File: src/rtl/instr_fetch_unit.sv
// Instruction fetch stage: owns the PC, reads the instruction ROM, queues
// {PC, word} pairs in a small FIFO and hands them to decode over valid/ready.
// Redirects from execute flush the FIFO and restart fetch at the new PC.
module instr_fetch_unit #(
  parameter int                ADDR_W   = 7,
  parameter int                DATA_W   = 32,
  parameter logic [ADDR_W-1:0] RESET_PC = 7'd4,
  parameter int                DEPTH    = 2
) (
  input  logic              clk,
  input  logic              rst_n,
  input  logic              start,
  input  logic              halt,
  output logic [ADDR_W-1:0] rom_addr,
  output logic              rom_en,
  input  logic [DATA_W-1:0] rom_data,
  input  logic              redirect_valid,
  input  logic [ADDR_W-1:0] redirect_pc,
  output logic              out_valid,
  input  logic              out_ready,
  output logic [DATA_W-1:0] out_instr,
  output logic [ADDR_W-1:0] out_pc
);

  localparam int PTR_W = (DEPTH > 1) ? $clog2(DEPTH) : 1;
  localparam int CNT_W = $clog2(DEPTH + 1);
  localparam logic [CNT_W-1:0] FULL_CNT = CNT_W'(DEPTH);
  localparam logic [PTR_W-1:0] PTR_LAST = PTR_W'(DEPTH - 1);

  typedef enum logic [1:0] {IDLE, RUN, HALT} state_t;

  state_t            state_q, state_d;
  logic [ADDR_W-1:0] pc_q, pc_d;
  logic [CNT_W-1:0]  count_q, count_d;
  logic [PTR_W-1:0]  rd_ptr_q, rd_ptr_d;
  logic [PTR_W-1:0]  wr_ptr_q, wr_ptr_d;

  logic [ADDR_W-1:0] mem_pc_q    [DEPTH];
  logic [DATA_W-1:0] mem_instr_q [DEPTH];

  logic push;
  logic pop;

  // Redirect targets are forced to word alignment, so the low bits never matter.
  logic unused_redirect_lsbs;
  assign unused_redirect_lsbs = &{1'b0, redirect_pc[1:0]};

  function automatic logic [PTR_W-1:0] ptr_inc(input logic [PTR_W-1:0] p);
    return (p == PTR_LAST) ? '0 : p + 1'b1;
  endfunction

  // ROM enable is purely a function of state, occupancy and redirect; decode's
  // ready never reaches the ROM so the fetch path stays short.
  assign rom_en   = (state_q == RUN) && (count_q < FULL_CNT) && !redirect_valid;
  assign rom_addr = pc_q;
  assign push     = rom_en;
  assign pop      = out_valid && out_ready && !redirect_valid;

  assign out_valid = (count_q != '0);
  assign out_instr = out_valid ? mem_instr_q[rd_ptr_q] : '0;
  assign out_pc    = out_valid ? mem_pc_q[rd_ptr_q]    : '0;

  // Next-state logic: start/halt control; a redirect never blocks the transition.
  always_comb begin
    state_d = state_q;
    case (state_q)
      IDLE:    if (start) state_d = RUN;
      RUN:     if (halt)  state_d = HALT;
      HALT:    if (start) state_d = RUN;
      default: state_d = IDLE;
    endcase
  end

  // PC and FIFO bookkeeping; a redirect overrides fetch and pop in the same cycle.
  always_comb begin
    pc_d     = pc_q;
    count_d  = count_q;
    rd_ptr_d = rd_ptr_q;
    wr_ptr_d = wr_ptr_q;
    if (redirect_valid) begin
      pc_d     = {redirect_pc[ADDR_W-1:2], 2'b00};
      count_d  = '0;
      rd_ptr_d = '0;
      wr_ptr_d = '0;
    end else begin
      if (push) begin
        pc_d     = pc_q + ADDR_W'(4);
        wr_ptr_d = ptr_inc(wr_ptr_q);
      end
      if (pop) begin
        rd_ptr_d = ptr_inc(rd_ptr_q);
      end
      count_d = count_q + CNT_W'(push) - CNT_W'(pop);
    end
  end

  // Control registers, cleared asynchronously.
  always_ff @(posedge clk or negedge rst_n) begin
    if (!rst_n) begin
      state_q  <= IDLE;
      pc_q     <= RESET_PC;
      count_q  <= '0;
      rd_ptr_q <= '0;
      wr_ptr_q <= '0;
    end else begin
      state_q  <= state_d;
      pc_q     <= pc_d;
      count_q  <= count_d;
      rd_ptr_q <= rd_ptr_d;
      wr_ptr_q <= wr_ptr_d;
    end
  end

  // FIFO storage; contents are only observed through count, so no reset needed.
  always_ff @(posedge clk) begin
    if (push) begin
      mem_pc_q[wr_ptr_q]    <= pc_q;
      mem_instr_q[wr_ptr_q] <= rom_data;
    end
  end

endmodule

File: config.mk
export PLATFORM = ihp-sg13g2
export DESIGN_NAME = instr_fetch_unit
export DESIGN_NICKNAME = d
export VERILOG_FILES = /design/src/rtl/instr_fetch_unit.sv
export SDC_FILE = /design/constraint.sdc
export NUM_CORES = 1
export LEC_CHECK = 0
export BUFFER_PORTS_ARGS = -buffer_cell sg13g2_buf_2
export CORE_MARGIN = 25
export CORE_UTILIZATION = 59
export DETAILED_ROUTE_END_ITERATION = 10
export PLACE_DENSITY = 0.87
export SYNTH_ARGS = -nofsm -noshare
export SYNTH_HDL_FRONTEND = slang
export SYNTH_SLANG_ARGS = --single-unit
File: constraint.sdc
create_clock -name clk -period 1.7 [get_ports clk]
set_clock_uncertainty 0.1 [all_clocks]
set_input_delay 0.085 -clock clk [delete_from_list [all_inputs] [get_ports clk]]
set_output_delay 0.085 -clock clk [all_outputs]
set_load 0.005 [all_outputs]
### Word level (Yosys, flattened, before mapping)

Memory sizes are Yosys's and may differ from the RTL's.
Index checks and enable logic that the tools add are counted.

* output and inout port bits: 48
* register bits: 13
* memory bits (writable): 78
* memories kept: 2
* logic and storage cells: 44
* bits of input ports: 45

Memories
* mem_instr_q: words 2, width 32, read ports 1, clocked after memory_dff 0, wr ports 1, RTL line 39 `logic [DATA_W-1:0] mem_instr_q [DEPTH];`
* mem_pc_q: words 2, width 7, read ports 1, clocked after memory_dff 0, wr ports 1, RTL line 38 `logic [ADDR_W-1:0] mem_pc_q [DEPTH];`

* reductions and logical operators: 11
* order comparisons: 1
* muxes and demuxes: 16
* $add $sub $neg: 5
* eq/ne operators: 4

Operator list (count)
* $mux W32: 1
* $mux W7: 3
* $mux W1: 8
* $add A7 B3 Y7 const B: 1
* $mux W2: 3
* $reduce_bool A2 Y1: 3
* $logic_and A1 B1 Y1: 4
* $pmux W2 S2: 1
* $add A1 B1 Y1 const B: 2
* $add A2 B1 Y2: 1
* $eq A2 B1 Y1 const B: 1
* $eq A2 B2 Y1 const B: 1
* $logic_not A2 Y1: 1
* $lt A2 B2 Y1 const B: 1
* $ne A2 B1 Y1 const B: 1
* $ne A2 B2 Y1 const B: 1
* $reduce_and A2 Y1: 1
* $reduce_or A2 Y1: 1
* $sub A2 B1 Y2: 1
* $logic_not A1 Y1: 1

### Depth between registers and ports, before layout

Gate-level depths: netlist of run 1.

* depth in word-level cells: 6
* depth in mapped cells: 6

### Worst setup path before layout of run 1

No wires, ideal clock.

* path type: register to register
* start point: register state_q[1]
* end point: memory mem_pc_q[0][3]
* data arrival time: 0.867 ns
* required time: 1.478 ns
* period minus slack after synthesis: 1.090 ns
* buffers on the path: 2
* setup slack: 0.610 ns
* cell stages (with the launch flop): 7
* cells stage by stage: dfrbpq_1 -> nand2b_2 -> nor3_2 -> nor2b_2 -> buf_8 -> buf_16 -> mux2_1

* word-level cells in the longest chain between the ends: 5

RTL lines
* from (decl): RTL line 32 `state_t state_q, state_d;`
* from (signal assigned): RTL line 106 `state_q <= state_d;`
* $eq A2 B1 Y1: RTL line 54 `assign rom_en = (state_q == RUN) && (count_q < FULL_CNT) && !redirect_valid;`
* $logic_and A1 B1 Y1 (2 in series): RTL line 54
* named net rom_en: RTL line 15 `output logic rom_en,`
* $mux W1: RTL line 116 `if (push) begin`
* $mux W1 (not written as such): RTL line 117 `mem_pc_q[wr_ptr_q] <= pc_q;`
* to (decl): RTL line 38

The timed path passes the listed nets, and every way through them passes these cells.

### Final worst setup path of run 1

* start point: register rd_ptr_q
* end point: output port out_instr[16]

* word-level cells in the longest chain between the ends: 2

RTL lines
* from (decl): RTL line 35 `logic [PTR_W-1:0] rd_ptr_q, rd_ptr_d;`
* from (signal assigned): RTL line 109 `rd_ptr_q <= rd_ptr_d;`
* $mem_v2 Z2 W32
* $mux W32: RTL line 60 `assign out_instr = out_valid ? mem_instr_q[rd_ptr_q] : '0;`
* to (decl): RTL line 21 `output logic [DATA_W-1:0] out_instr,`

No other way between the ends.

==> run summary, run 1 <==
The flow ran to the end, but the final reports show violations. The final reports fail on fanout limit. After clock tree synthesis, the clock-pin slew on the worst setup and hold paths is 0.03 ns. The count of buffers added on input and output ports is 86.

Portion of the post-synthesis area used by sequential elements: 0.5691. The tree is rooted in a buf_4. Summing all multi-input logic gate instances after layout gives 0.002754 mm^2. The run gives 226 as the initial DRC count.

Dividing the detail-routed via count by the number of cells gives 5.336. The synthesized design contains 85 register bits. The floorplan step set the die width to 161.4 um.

The kind of path behind the tightest hold check was in2reg. The instance count after placement with tap cells included was 514; the overall via count from detail_route was 3127. Compared with the post-synthesis result, the final layout area differs by 33.82%.

The worst hold slack was 0.1981 ns; the final cycle utilization of the critical path was 0.8807. The worst min-delay path startpoint was redirect_pc[3]. The tools report the number of pins with negative max-slew slack in the final report as 0. The slack of the critical path was 0.2028 ns; the hold violation total from the final report was 0. Number of endpoints failing setup at the final stage: 0. The tools report the leakage power as 227.6 nW. The most area-hungry cell type in the Yosys netlist was dfrbpq_1.

The routed length per instance is 25.31 um, and the total CTS buffers is 17. Counting the fill cells in the layout gives 458. Once the clock tree was built, the setup fixing pass inserted 0 buffers. Data on the critical path arrives at its endpoint at 1.31 ns. The antenna cell count was 0. TritonCTS built the clock tree.

Entering global routing, the biggest net connects 17 pins. The synthesized area per cell was 21.33 um^2; the number of global-route vias before repair was 3272. After synthesis, the cell types taking the most area are dfrbpq_1 (57%), mux2_1 (17%), nand2b_1 (5.1%). TritonCTS sink count: 85. The tools report the number of warnings reported in the yosys synthesis log as 1.

After detailed routing, the Metal4 layer carries 258 um of wire. The final critical path time including I/O delays and setup was 1.497 ns. For the number of max-fanout violations in the final report, the log shows 1. The run gives 0.07917 as the total global routing track utilization. Counting instances in the post-synthesis netlist gives the leading cell types as dfrbpq_1 (85), mux2_1 (68), nand2_1 (43), nand2b_1 (41), a21oi_1 (38).

Measured in cells, the most critical reg-to-reg path has a length of 5. The run gives 0 as the number of antenna violations at the first check in global routing. Area of the placeable core: 0.01215 mm^2. The logs give 0.007317 mm^2 for the combined area of all synthesized cells and 2 for the maximum buffer depth of the clock tree. The detail route stage leaves a number of antenna-violating nets equal to 0.

The sum of net half-perimeters after detailed placement was 10.71 mm; the share of layout cells above drive strength 1 was 0.2150. In this run the worst setup path begins at rd_ptr_q. Derived from the worst setup path, the maximum achievable clock frequency is 667.9 MHz.

The worst-case IR drop observed on VDD is 12.45 mV. The run gives 586 as the count of placed standard cells in the final layout, fillers left out. The dominant register cell in the synthesized netlist was dfrbpq_1. For the worst-skew pair, the clock arrives at the later sink with an insertion delay of 0.34 ns. The top-area cell type share of the netlist area works out to 0.5691. The worst setup path is of the reg2out kind. The worst setup path is captured at an output port.

The reg-to-reg critical path startpoint is state_q[1]. The global placer's final weighted congestion was 0.5263. Summed over all failing endpoints, the final setup total negative slack is 0 ns.

The first detailed-routing pass ran for 4 iterations. Along the worst hold path, the cell count comes to 4. After detailed routing, no signal wire sits above Metal4. Summing internal, switching and leakage power gives 6.987 mW. The net count of the finished layout is 622.

The run gives 0.8950 as the worst max-slew margin expressed relative to the limit. The power density relative to cell area came out at 713.5 mW/mm^2. The logs give 343 for the count of mapped cells out of synthesis and 0 for the overflow left after global routing. For this run, design rule violations remaining after detail routing come to 0. The number of well taps was 0. The launching element type of the critical path is a flop. At the placement stage, the worst setup path has a slack of 0.2550 ns. The tools report the register area as 0.004164 mm^2. The total of max-cap violations was 0; the die extent in y was 161.4 um.

The wire length on Metal2 is 8.885 mm. The final layout contains routed wiring with a total length of 14.83 mm. The logs give 22.90 mm for the global-route wire length before repair and 26 for the number of distinct library cells after synthesis.

The initial standard-cell utilization of the core is 0.6020. Detailed routing placed a total of 5.685 mm of wire on Metal3. The row count is 29. Setup repair after global routing left no endpoint under its margin.

The number of primary I/O pins was 93; the transition time at the pin with the least slew margin was 0.2632 ns. The most common cell in the synthesized netlist is dfrbpq_1. Of all nets on the critical path, the largest fanout is 8. Data on the critical path is required at its endpoint by 1.51 ns. In this run the number of H-tree levels came out at 4.

The die covers 0.02604 mm^2.
per-stage QoR:
step	utilization	instance area, um^2
CTS	0.8053	9789
finish	0.8056	9792
floorplan	-	7869
detailed placement	0.7091	8618
global placement	0.7091	8618
global route	0.8056	9792
repair_timing:
item,4_1_cts,5_1_grt
resized for setup,0,1
endpoints found under the setup margin,0,29
hold endpoints to repair,78,0
hold buffers,44,0
final timing paths:
check | end | slack (ns)
worst max-delay path | out_instr[16] | 0.20
worst min-delay path | rom_addr[3] | 0.20
worst max register to register | mem_instr_q[0][14] | 0.26
worst min register to register | mem_instr_q[1][2] | 0.22
max in group asynchronous | rom_addr[4] | 1.00
min in group asynchronous | rom_addr[2] | 0.21
state kept, by name, summed over array words and instances, names as in the netlist:
signal / count
mem_instr_q: 64
mem_pc_q: 10
rom_addr: 5
count_q: 2
state_q: 2
rd_ptr_q: 1
wr_ptr_q: 1
worst max-delay path, stage by stage, from the launching register on:
cell and delay, ns:
dfrbpq_1 0.25, buf_1 0.19, buf_1 0.14, buf_1 0.14, nand2b_1 0.10, a21oi_1 0.06, buf_2 0.08
power breakdown:
| group | internal [mW] | switching (mW) | total, mW |
|---|---|---|---|
| Sequential | 3.93 | 0.340 | 4.27 |
| Clock | 0.729 | 0.523 | 1.25 |
| Combinational | 0.901 | 0.560 | 1.46 |
| Total | 5.56 | 1.42 | 6.99 |
kinds of logic (layout without fill, tap and decap cells):
| logic type | after synthesis | count (layout) | share of synthesized area |
|---|---|---|---|
| AOI/OAI and AO/OA | 45 | 45 | 0.05603 |
| xor gates and xnor gates | 8 | 8 | 0.01587 |
| buffers and inverters | 27 | 194 | 0.05306 |
| DFF | 85 | 85 | 0.5691 |
| muxes | 75 | 75 | 0.1877 |
| other | 2 | 78 | 0.001984 |
| and+or+nand+nor | 101 | 101 | 0.1163 |
area by class of cell:
class                      instances  area share
tie                               78     0.05781
clock buffer                      17     0.04002
clock inverter                    11    0.006115
sequential                        85      0.4252
inverter                           2    0.001112
multi-input combinational        229      0.2813
timing repair buffer             164      0.1884
placed cells by master (no fill, tap or decap), drive strengths merged, types with 2 or more instances in the layout:
master,n
buf,137
dfrbpq,85
mux2,75
tiehi,74
dlygate4sd3,44
nand2,43
nand2b,42
a21oi,38
inv,13
o21ai,6
nor2,6
xor2,5
tielo,4
xnor2,3
nor2b,3
nand3,2
per-layer routing:
| layer | GRT usage | vias up |
|---|---|---|
| Metal1 | - | 1627 |
| Metal5 | 0 | - |
| Metal3 | 0.1044 | 65 |
| Metal4 | 0.001045 | 0 |
| Metal2 | 0.2259 | 1435 |
(Power assumes the default switching activity.)
==> run 2, diff against run 1 <==
--- a/config.mk
+++ b/config.mk
@@ -10,6 +10,7 @@
 export CORE_UTILIZATION = 59
 export DETAILED_ROUTE_END_ITERATION = 10
 export PLACE_DENSITY = 0.87
+export RECOVER_POWER = 25
 export SYNTH_ARGS = -nofsm -noshare
 export SYNTH_HDL_FRONTEND = slang
 export SYNTH_SLANG_ARGS = --single-unit
==> run 2 against run 1 <==
The run still ends with fanout limit unresolved. Die area stayed put. Setup slack about the same. Critical path depth unchanged. Clock power is essentially flat. Global-route usage unchanged. Combinational power about the same. Largest power group unchanged. Register-to-register slack got worse by 0.03 ns. Utilization is 0.13 points lower. Sequential share of layout area is 0.071 points higher. Via count about the same.
==> run summary, run 2 (synthesis gave the netlist of run 1 again) <==
The flow ran to the end, but the final reports show violations. The final reports fail on fanout limit. The tools report the critical path capture point type as an output port. The TritonCTS sink count is 85. The number of antenna violations at the first check in global routing was 0.

Before antenna repair, the detailed router went through 4 iterations. The logs give 0.6020 for the initial standard-cell utilization of the core and 1.31 ns for the worst endpoint data arrival time. For this design the static power due to leakage is 227.5 nW. The library cells used most frequently in the layout, excluding fill and tap cells, are buf_2 (86), dfrbpq_1 (85), tiehi (74), mux2_1 (68), dlygate4sd3_1 (44). The maximum number of pins on one net before global-route repair was 17. From synthesis to final layout, the design area changed by 33.60%. Clock-pin slew was measured on the worst setup and hold paths at 0.03 ns. The repair_antennas step left the layout with diodes totalling 0. The number of endpoints failing setup at the final stage is 0.

The smallest clock period supported by the final layout is computed as 1.497 ns. Across the placement rows, the number of tap cells is 0. For the worst setup path, the data required time is 1.51 ns.

In this run the worst path has a maximum fanout of 8. Ranked by flip-flop count, first place goes to mem_instr_q. The hold violation total from the final report is 0. Summing over every cut layer, the via total after detailed routing is 3126. The most common library cell in the layout ignoring fill and taps is buf_2.

The flip-flop count of the largest register after layout was 64. In this run the worst hold path is classified as in2reg. In this run the vertical extent of the chip is 161.4 um. The tools report the detailed-route DRC error count as 0. The routed design has 14.82 mm of wire. The maximum buffer depth of the clock tree is 2, and the final instance area is 0.009776 mm^2. After global routing the overflow that remains totals 0. Number of pins with negative max-slew slack in the final report: 0.

For the initial DRC count, the log shows 247. The critical path is of the reg2out type. Dividing the detail-routed wire length by the instance count gives 25.29 um.

The share of layout cells above drive strength 1 was 0.2031; the sum of negative setup slack was 0 ns. The detail route stage leaves a number of antenna-violating nets equal to 0. For this run, the post-layout net count is 622. The logs give 12.45 mV for the maximum VDD drop and 0.2550 ns for the worst setup timing slack at the placement stage.

The core region is 0.01215 mm^2. The full die area came out at 0.02604 mm^2. Max-cap violations in this run came to 0.

The total global routing track utilization came out at 0.07917. Power spread over the standard cell area amounts to 714.0 mW/mm^2. Setup repair after global routing left no endpoint under its margin.

Input and output buffers added on the ports amount to 86. Buffers inserted during clock tree synthesis total 17. Setup slack closes at 0.2028 ns.

The placed instances occupy a cell area of 0.008618 mm^2. For the worst max-slew margin expressed relative to the limit, the log shows 0.8945. STA classifies the critical path startpoint as a flop. The maximum clock rate was 667.9 MHz. The total power consumption of the routed design was 6.980 mW. The wire-length estimate of the detail-placed layout is 10.71 mm. Clock latency on the worst-skew pair, taken at its later pin, is 0.34 ns.

The root buffer cell chosen for the clock tree is buf_4. The H-tree was split into 4 levels. The number of global-route vias before repair was 3272; the die span in x was 161.4 um. The floorplan has 29 rows.

The global-route wire length before repair was 22.90 mm; the detail-routed via count per cell was 5.334. The number of max-fanout violations in the final report came out at 1. The final cycle utilization of the critical path works out to 0.8807. Pin placement for this block handled 93 I/O pins. TritonCTS built the clock tree. At the pin with the least slew margin, the transition time is 0.2646 ns. At the end of routability-driven placement, the weighted congestion stood at 0.5263.
[run 2: changes by cell type in the layout (fill, tap and decap cells not counted)]
cell,previous run,this run
buf_1,22,28
buf_2,92,86
nand2b_1,41,42
nand2b_2,1,0
[run 2: worst max-delay path, cell delays in order, from the launching register on]
cell      delay [ns]
dfrbpq_1        0.25
buf_1           0.19
buf_1           0.14
buf_1           0.14
nand2b_1        0.10
a21oi_1         0.06
buf_2           0.08
[run 2: area by class of cell]
| class | count | area (um^2) |
|---|---|---|
| Clock inverter | 11 | 59.88 |
| Tie cell | 78 | 566.1 |
| Multi-Input combinational cell | 229 | 2749 |
| Inverter | 2 | 10.89 |
| Timing Repair Buffer | 164 | 1834 |
| Sequential cell | 85 | 4164 |
| Clock buffer | 17 | 391.9 |
| Fill cell | 464 | 2379 |
[run 2: repair_timing]
action                                  in CTS  in global routing
setup buffers                                0                  0
resized for setup                            0                  1
hold buffers                                44                  0
endpoints found under the setup margin       0                 29
endpoints found under the hold margin       78                  0
[run 2: per-layer routing]
layer   part of all wire  global-route usage  wire (um)
Metal5                 0                   0          0
Metal4             0.019            0.001045        282
Metal3              0.38              0.1044       5704
Metal2              0.60              0.2259       8835
[run 2: final timing paths]
check | start | endpoint | slack, ns | cells after the start
worst max register to register | state_q[0] | mem_instr_q[0][14] | 0.23 | 5
max in group asynchronous | rst_n | rom_addr[4] | 0.96 | 3
worst min register to register | state_q[1] | state_q[1] | 0.22 | 2
worst max-delay path | rd_ptr_q | out_instr[16] | 0.20 | 6
worst min-delay path | redirect_pc[4] | rom_addr[4] | 0.20 | 4
min in group asynchronous | rst_n | rom_addr[2] | 0.25 | 2
[run 2: report_power, final]
part / internal (mW) / switching, mW
combinational: 0.895 / 0.560
clock: 0.729 / 0.523
sequential: 3.93 / 0.339
[run 2: stage by stage]
stage / utilization / hold WS, ns / std cells
floorplan: - / 0.06618 / 419
global placement: 0.7091 / 0.1415 / 514
detailed placement: 0.7091 / 0.1506 / 514
CTS: 0.8053 / 0.1738 / 586
global route: 0.8043 / 0.1860 / 586
finish: 0.8043 / 0.1961 / 586
==> run 3, diff against run 2 <==
--- a/config.mk
+++ b/config.mk
@@ -6,6 +6,7 @@
 export NUM_CORES = 1
 export LEC_CHECK = 0
 export BUFFER_PORTS_ARGS = -buffer_cell sg13g2_buf_2
+export CORE_ASPECT_RATIO = 0.9
 export CORE_MARGIN = 25
 export CORE_UTILIZATION = 59
 export DETAILED_ROUTE_END_ITERATION = 10
@@ -14,3 +15,4 @@
 export SYNTH_ARGS = -nofsm -noshare
 export SYNTH_HDL_FRONTEND = slang
 export SYNTH_SLANG_ARGS = --single-unit
+export TNS_END_PERCENT = 20
==> run 3 against run 2 <==
The flow still finishes with violations (fanout limit). Maximum frequency fell by 1.8%. Global-route usage rose by 0.27 points. Non-clock buffer count rose by 4. Combinational power barely moved. Cell count rose by 0.68%. Sequential power barely moved. Wire length rose by 3.4%. Utilization rose by 1.5 points. Final area fell by 0.19%.
==> run summary, run 3 (synthesis gave the netlist of run 1 again) <==
The run finished, with violations left. The final reports fail on fanout limit. The worst hold slack was 0.2032 ns; the hold violation total from the final report was 0. Clock root buffer: buf_4. Setup repair after global routing left no endpoint under its margin. Port buffering added 86 buffers. The number of cells on the worst reg-to-reg path came out at 6.

The overflow left after global routing is 0, and the detailed-route DRC error count is 0. No sink is reached through more buffers than the 2 on the longest clock path. Total CTS buffers: 17. The first TritonRoute pass finished after 4 iterations. The register with the most flip-flops in the final layout is mem_instr_q.

From left edge to right edge, the die measures 167.4 um. The reg-to-reg setup timing slack came out at 0.17 ns. The tools report the maximum level of the CTS H-tree as 4. For the row count, the log shows 27. The tools report the total power consumption of the routed design as 6.986 mW. Summed over all nets, wire length on Metal3 after detailed routing comes to 5.917 mm. The first global-routing pass estimated 23.77 mm of wire.

The antenna cell count was 0. Final critical path time including I/O delays and setup: 1.525 ns. The run gives 17 as the maximum number of pins on one net before global-route repair. Max-cap violations in this run came to 0.

After detailed routing, the average wire length per cell comes to 25.97 um. STA puts the critical path data required time at 1.81 ns. The initial standard-cell utilization of the core is 0.6147. The total global routing track utilization is 0.08189. For hold timing, the worst endpoint is state_q[1]. The startpoint of the most critical setup path was state_q[0]. The share of layout cells above drive strength 1 was 0.1864. The worst setup path is captured at a flop.

The run gives 0 as the number of nets with antenna violations after routing. The total area inside the core boundary comes to 0.01190 mm^2. For the number of antenna violations at the first check in global routing, the log shows 0.

TritonCTS built the clock tree. The logs give 1 for the number of max-fanout violations in the final report and 0 for the number of pins with negative max-slew slack in the final report. Summed over all cells, the static leakage comes to 215.9 nW. Highest signal layer in the routed design: Metal5. After routing the design area is 0.009758 mm^2. The area of placed instances is 0.008557 mm^2. The tightest min-delay check is of the in2reg type. For the net count of the finished layout, the log shows 626. The logs give 0.5388 for the global placer's final weighted congestion and 0.1750 ns for the slack of the critical path. The tools report the buffer count from post-CTS setup fixing as 0. For this design the ratio of total power to cell area is 715.9 mW/mm^2. The count of placed standard cells in the final layout, fillers left out is 590. The endpoint identified for the worst register-to-register timing path is mem_pc_q[1][3].

Wires add up to 15.33 mm. Adding up every negative setup slack in the final design gives 0 ns. OpenSTA, run right after detailed placement, puts the worst setup slack at 0.2581 ns. The final cycle utilization of the critical path came out at 0.8971. The detail-routed via count per cell came out at 5.346.

For the sum of net half-perimeters after detailed placement, the log shows 10.80 mm. From synthesis to final layout, the design area changed by 33.35%. The maximum VDD drop is 10.59 mV, and the transition time at the pin with the least slew margin is 0.2507 ns. The number of primary I/O pins was 93; the number of well taps was 0. The number of global-route vias before repair was 3359. The die extent in y was 155.7 um. The overall via count from detail_route came out at 3154. The full die area came out at 0.02605 mm^2.

The final core utilization was 0.8197. The launching element type of the critical path is a flop. The worst min-delay path startpoint is halt. The clock-pin transition on the worst setup and hold timing paths came out at 0.03 ns. The worst hold path was traced through 4 stages. The first routing iteration left 207 violations. Maximum clock rate: 655.7 MHz. The worst max-slew margin expressed relative to the limit came out at 0.9000.

CTS saw 85 sinks. The most common library cell in the layout ignoring fill and taps was dfrbpq_1. The startpoint identified for the worst register-to-register timing path is state_q[0]. In this run the worst path has a maximum fanout of 8. In the layout the commonest cells are dfrbpq_1 (85), buf_2 (81), tiehi (74), mux2_1 (68), dlygate4sd3_1 (47).

The critical path is of the reg2reg type. Number of endpoints failing setup at the final stage: 0. For the wire length on Metal2, the log shows 8.863 mm. The flip-flop count of the largest register after layout is 64, and the Metal4 layer wire length in the routed design is 530 um.

Data on the critical path arrives at its endpoint at 1.63 ns. The number of placed instances, taps included, is 515. Clock latency on the worst-skew pair, taken at its later pin, is 0.34 ns.
[run 3: cell types whose count changed in the layout (fill, tap and decap cells not counted), sizes merged]
| cell | previous run | this run |
|---|---|---|
| buf | 137 | 138 |
| dlygate4sd3 | 44 | 47 |
[run 3: timing repair]
item                       CTS  global route
gates resized for setup      0             1
hold buffers                47             0
hold endpoints to repair    77             0
setup endpoints to repair    0             7
[run 3: final cells by class]
cell class                      count  area (um^2)
Clock inverter                     11        59.88
Multi-Input combinational cell    229         2749
Inverter                            2        10.89
Fill cell                         420         2146
Sequential cell                    85         4164
Tie cell                           78        566.1
Clock buffer                       17        391.9
Timing Repair Buffer              168         1816
[run 3: where the power goes]
part	internal [mW]	total, mW	switching [mW]
Clock	0.729	1.26	0.531
Sequential	3.93	4.28	0.346
Combinational	0.876	1.45	0.571
Total	5.54	6.99	1.45
[run 3: how the worst max path moves through the flow]
stage / to
after detailed placement: mem_instr_q[0][13]
after global placement: mem_instr_q[0][16]
after floorplan: mem_pc_q[0][3]
after CTS: out_instr[11]
after global routing: out_instr[12]
final: mem_pc_q[1][3]
[run 3: metal layers]
metal / vias up / global-route usage
Metal5: - / 0
Metal4: 4 / 0.003141
Metal3: 82 / 0.1143
Metal2: 1431 / 0.2244
Metal1: 1637 / -
[run 3: worst max-delay path, stage by stage, from the launching register on]
cell and delay [ns]:
dfrbpq_1 0.21, nand2b_1 0.15, nor3_2 0.14, and2_1 0.27, buf_4 0.21, buf_2 0.14
mux2_1 0.19
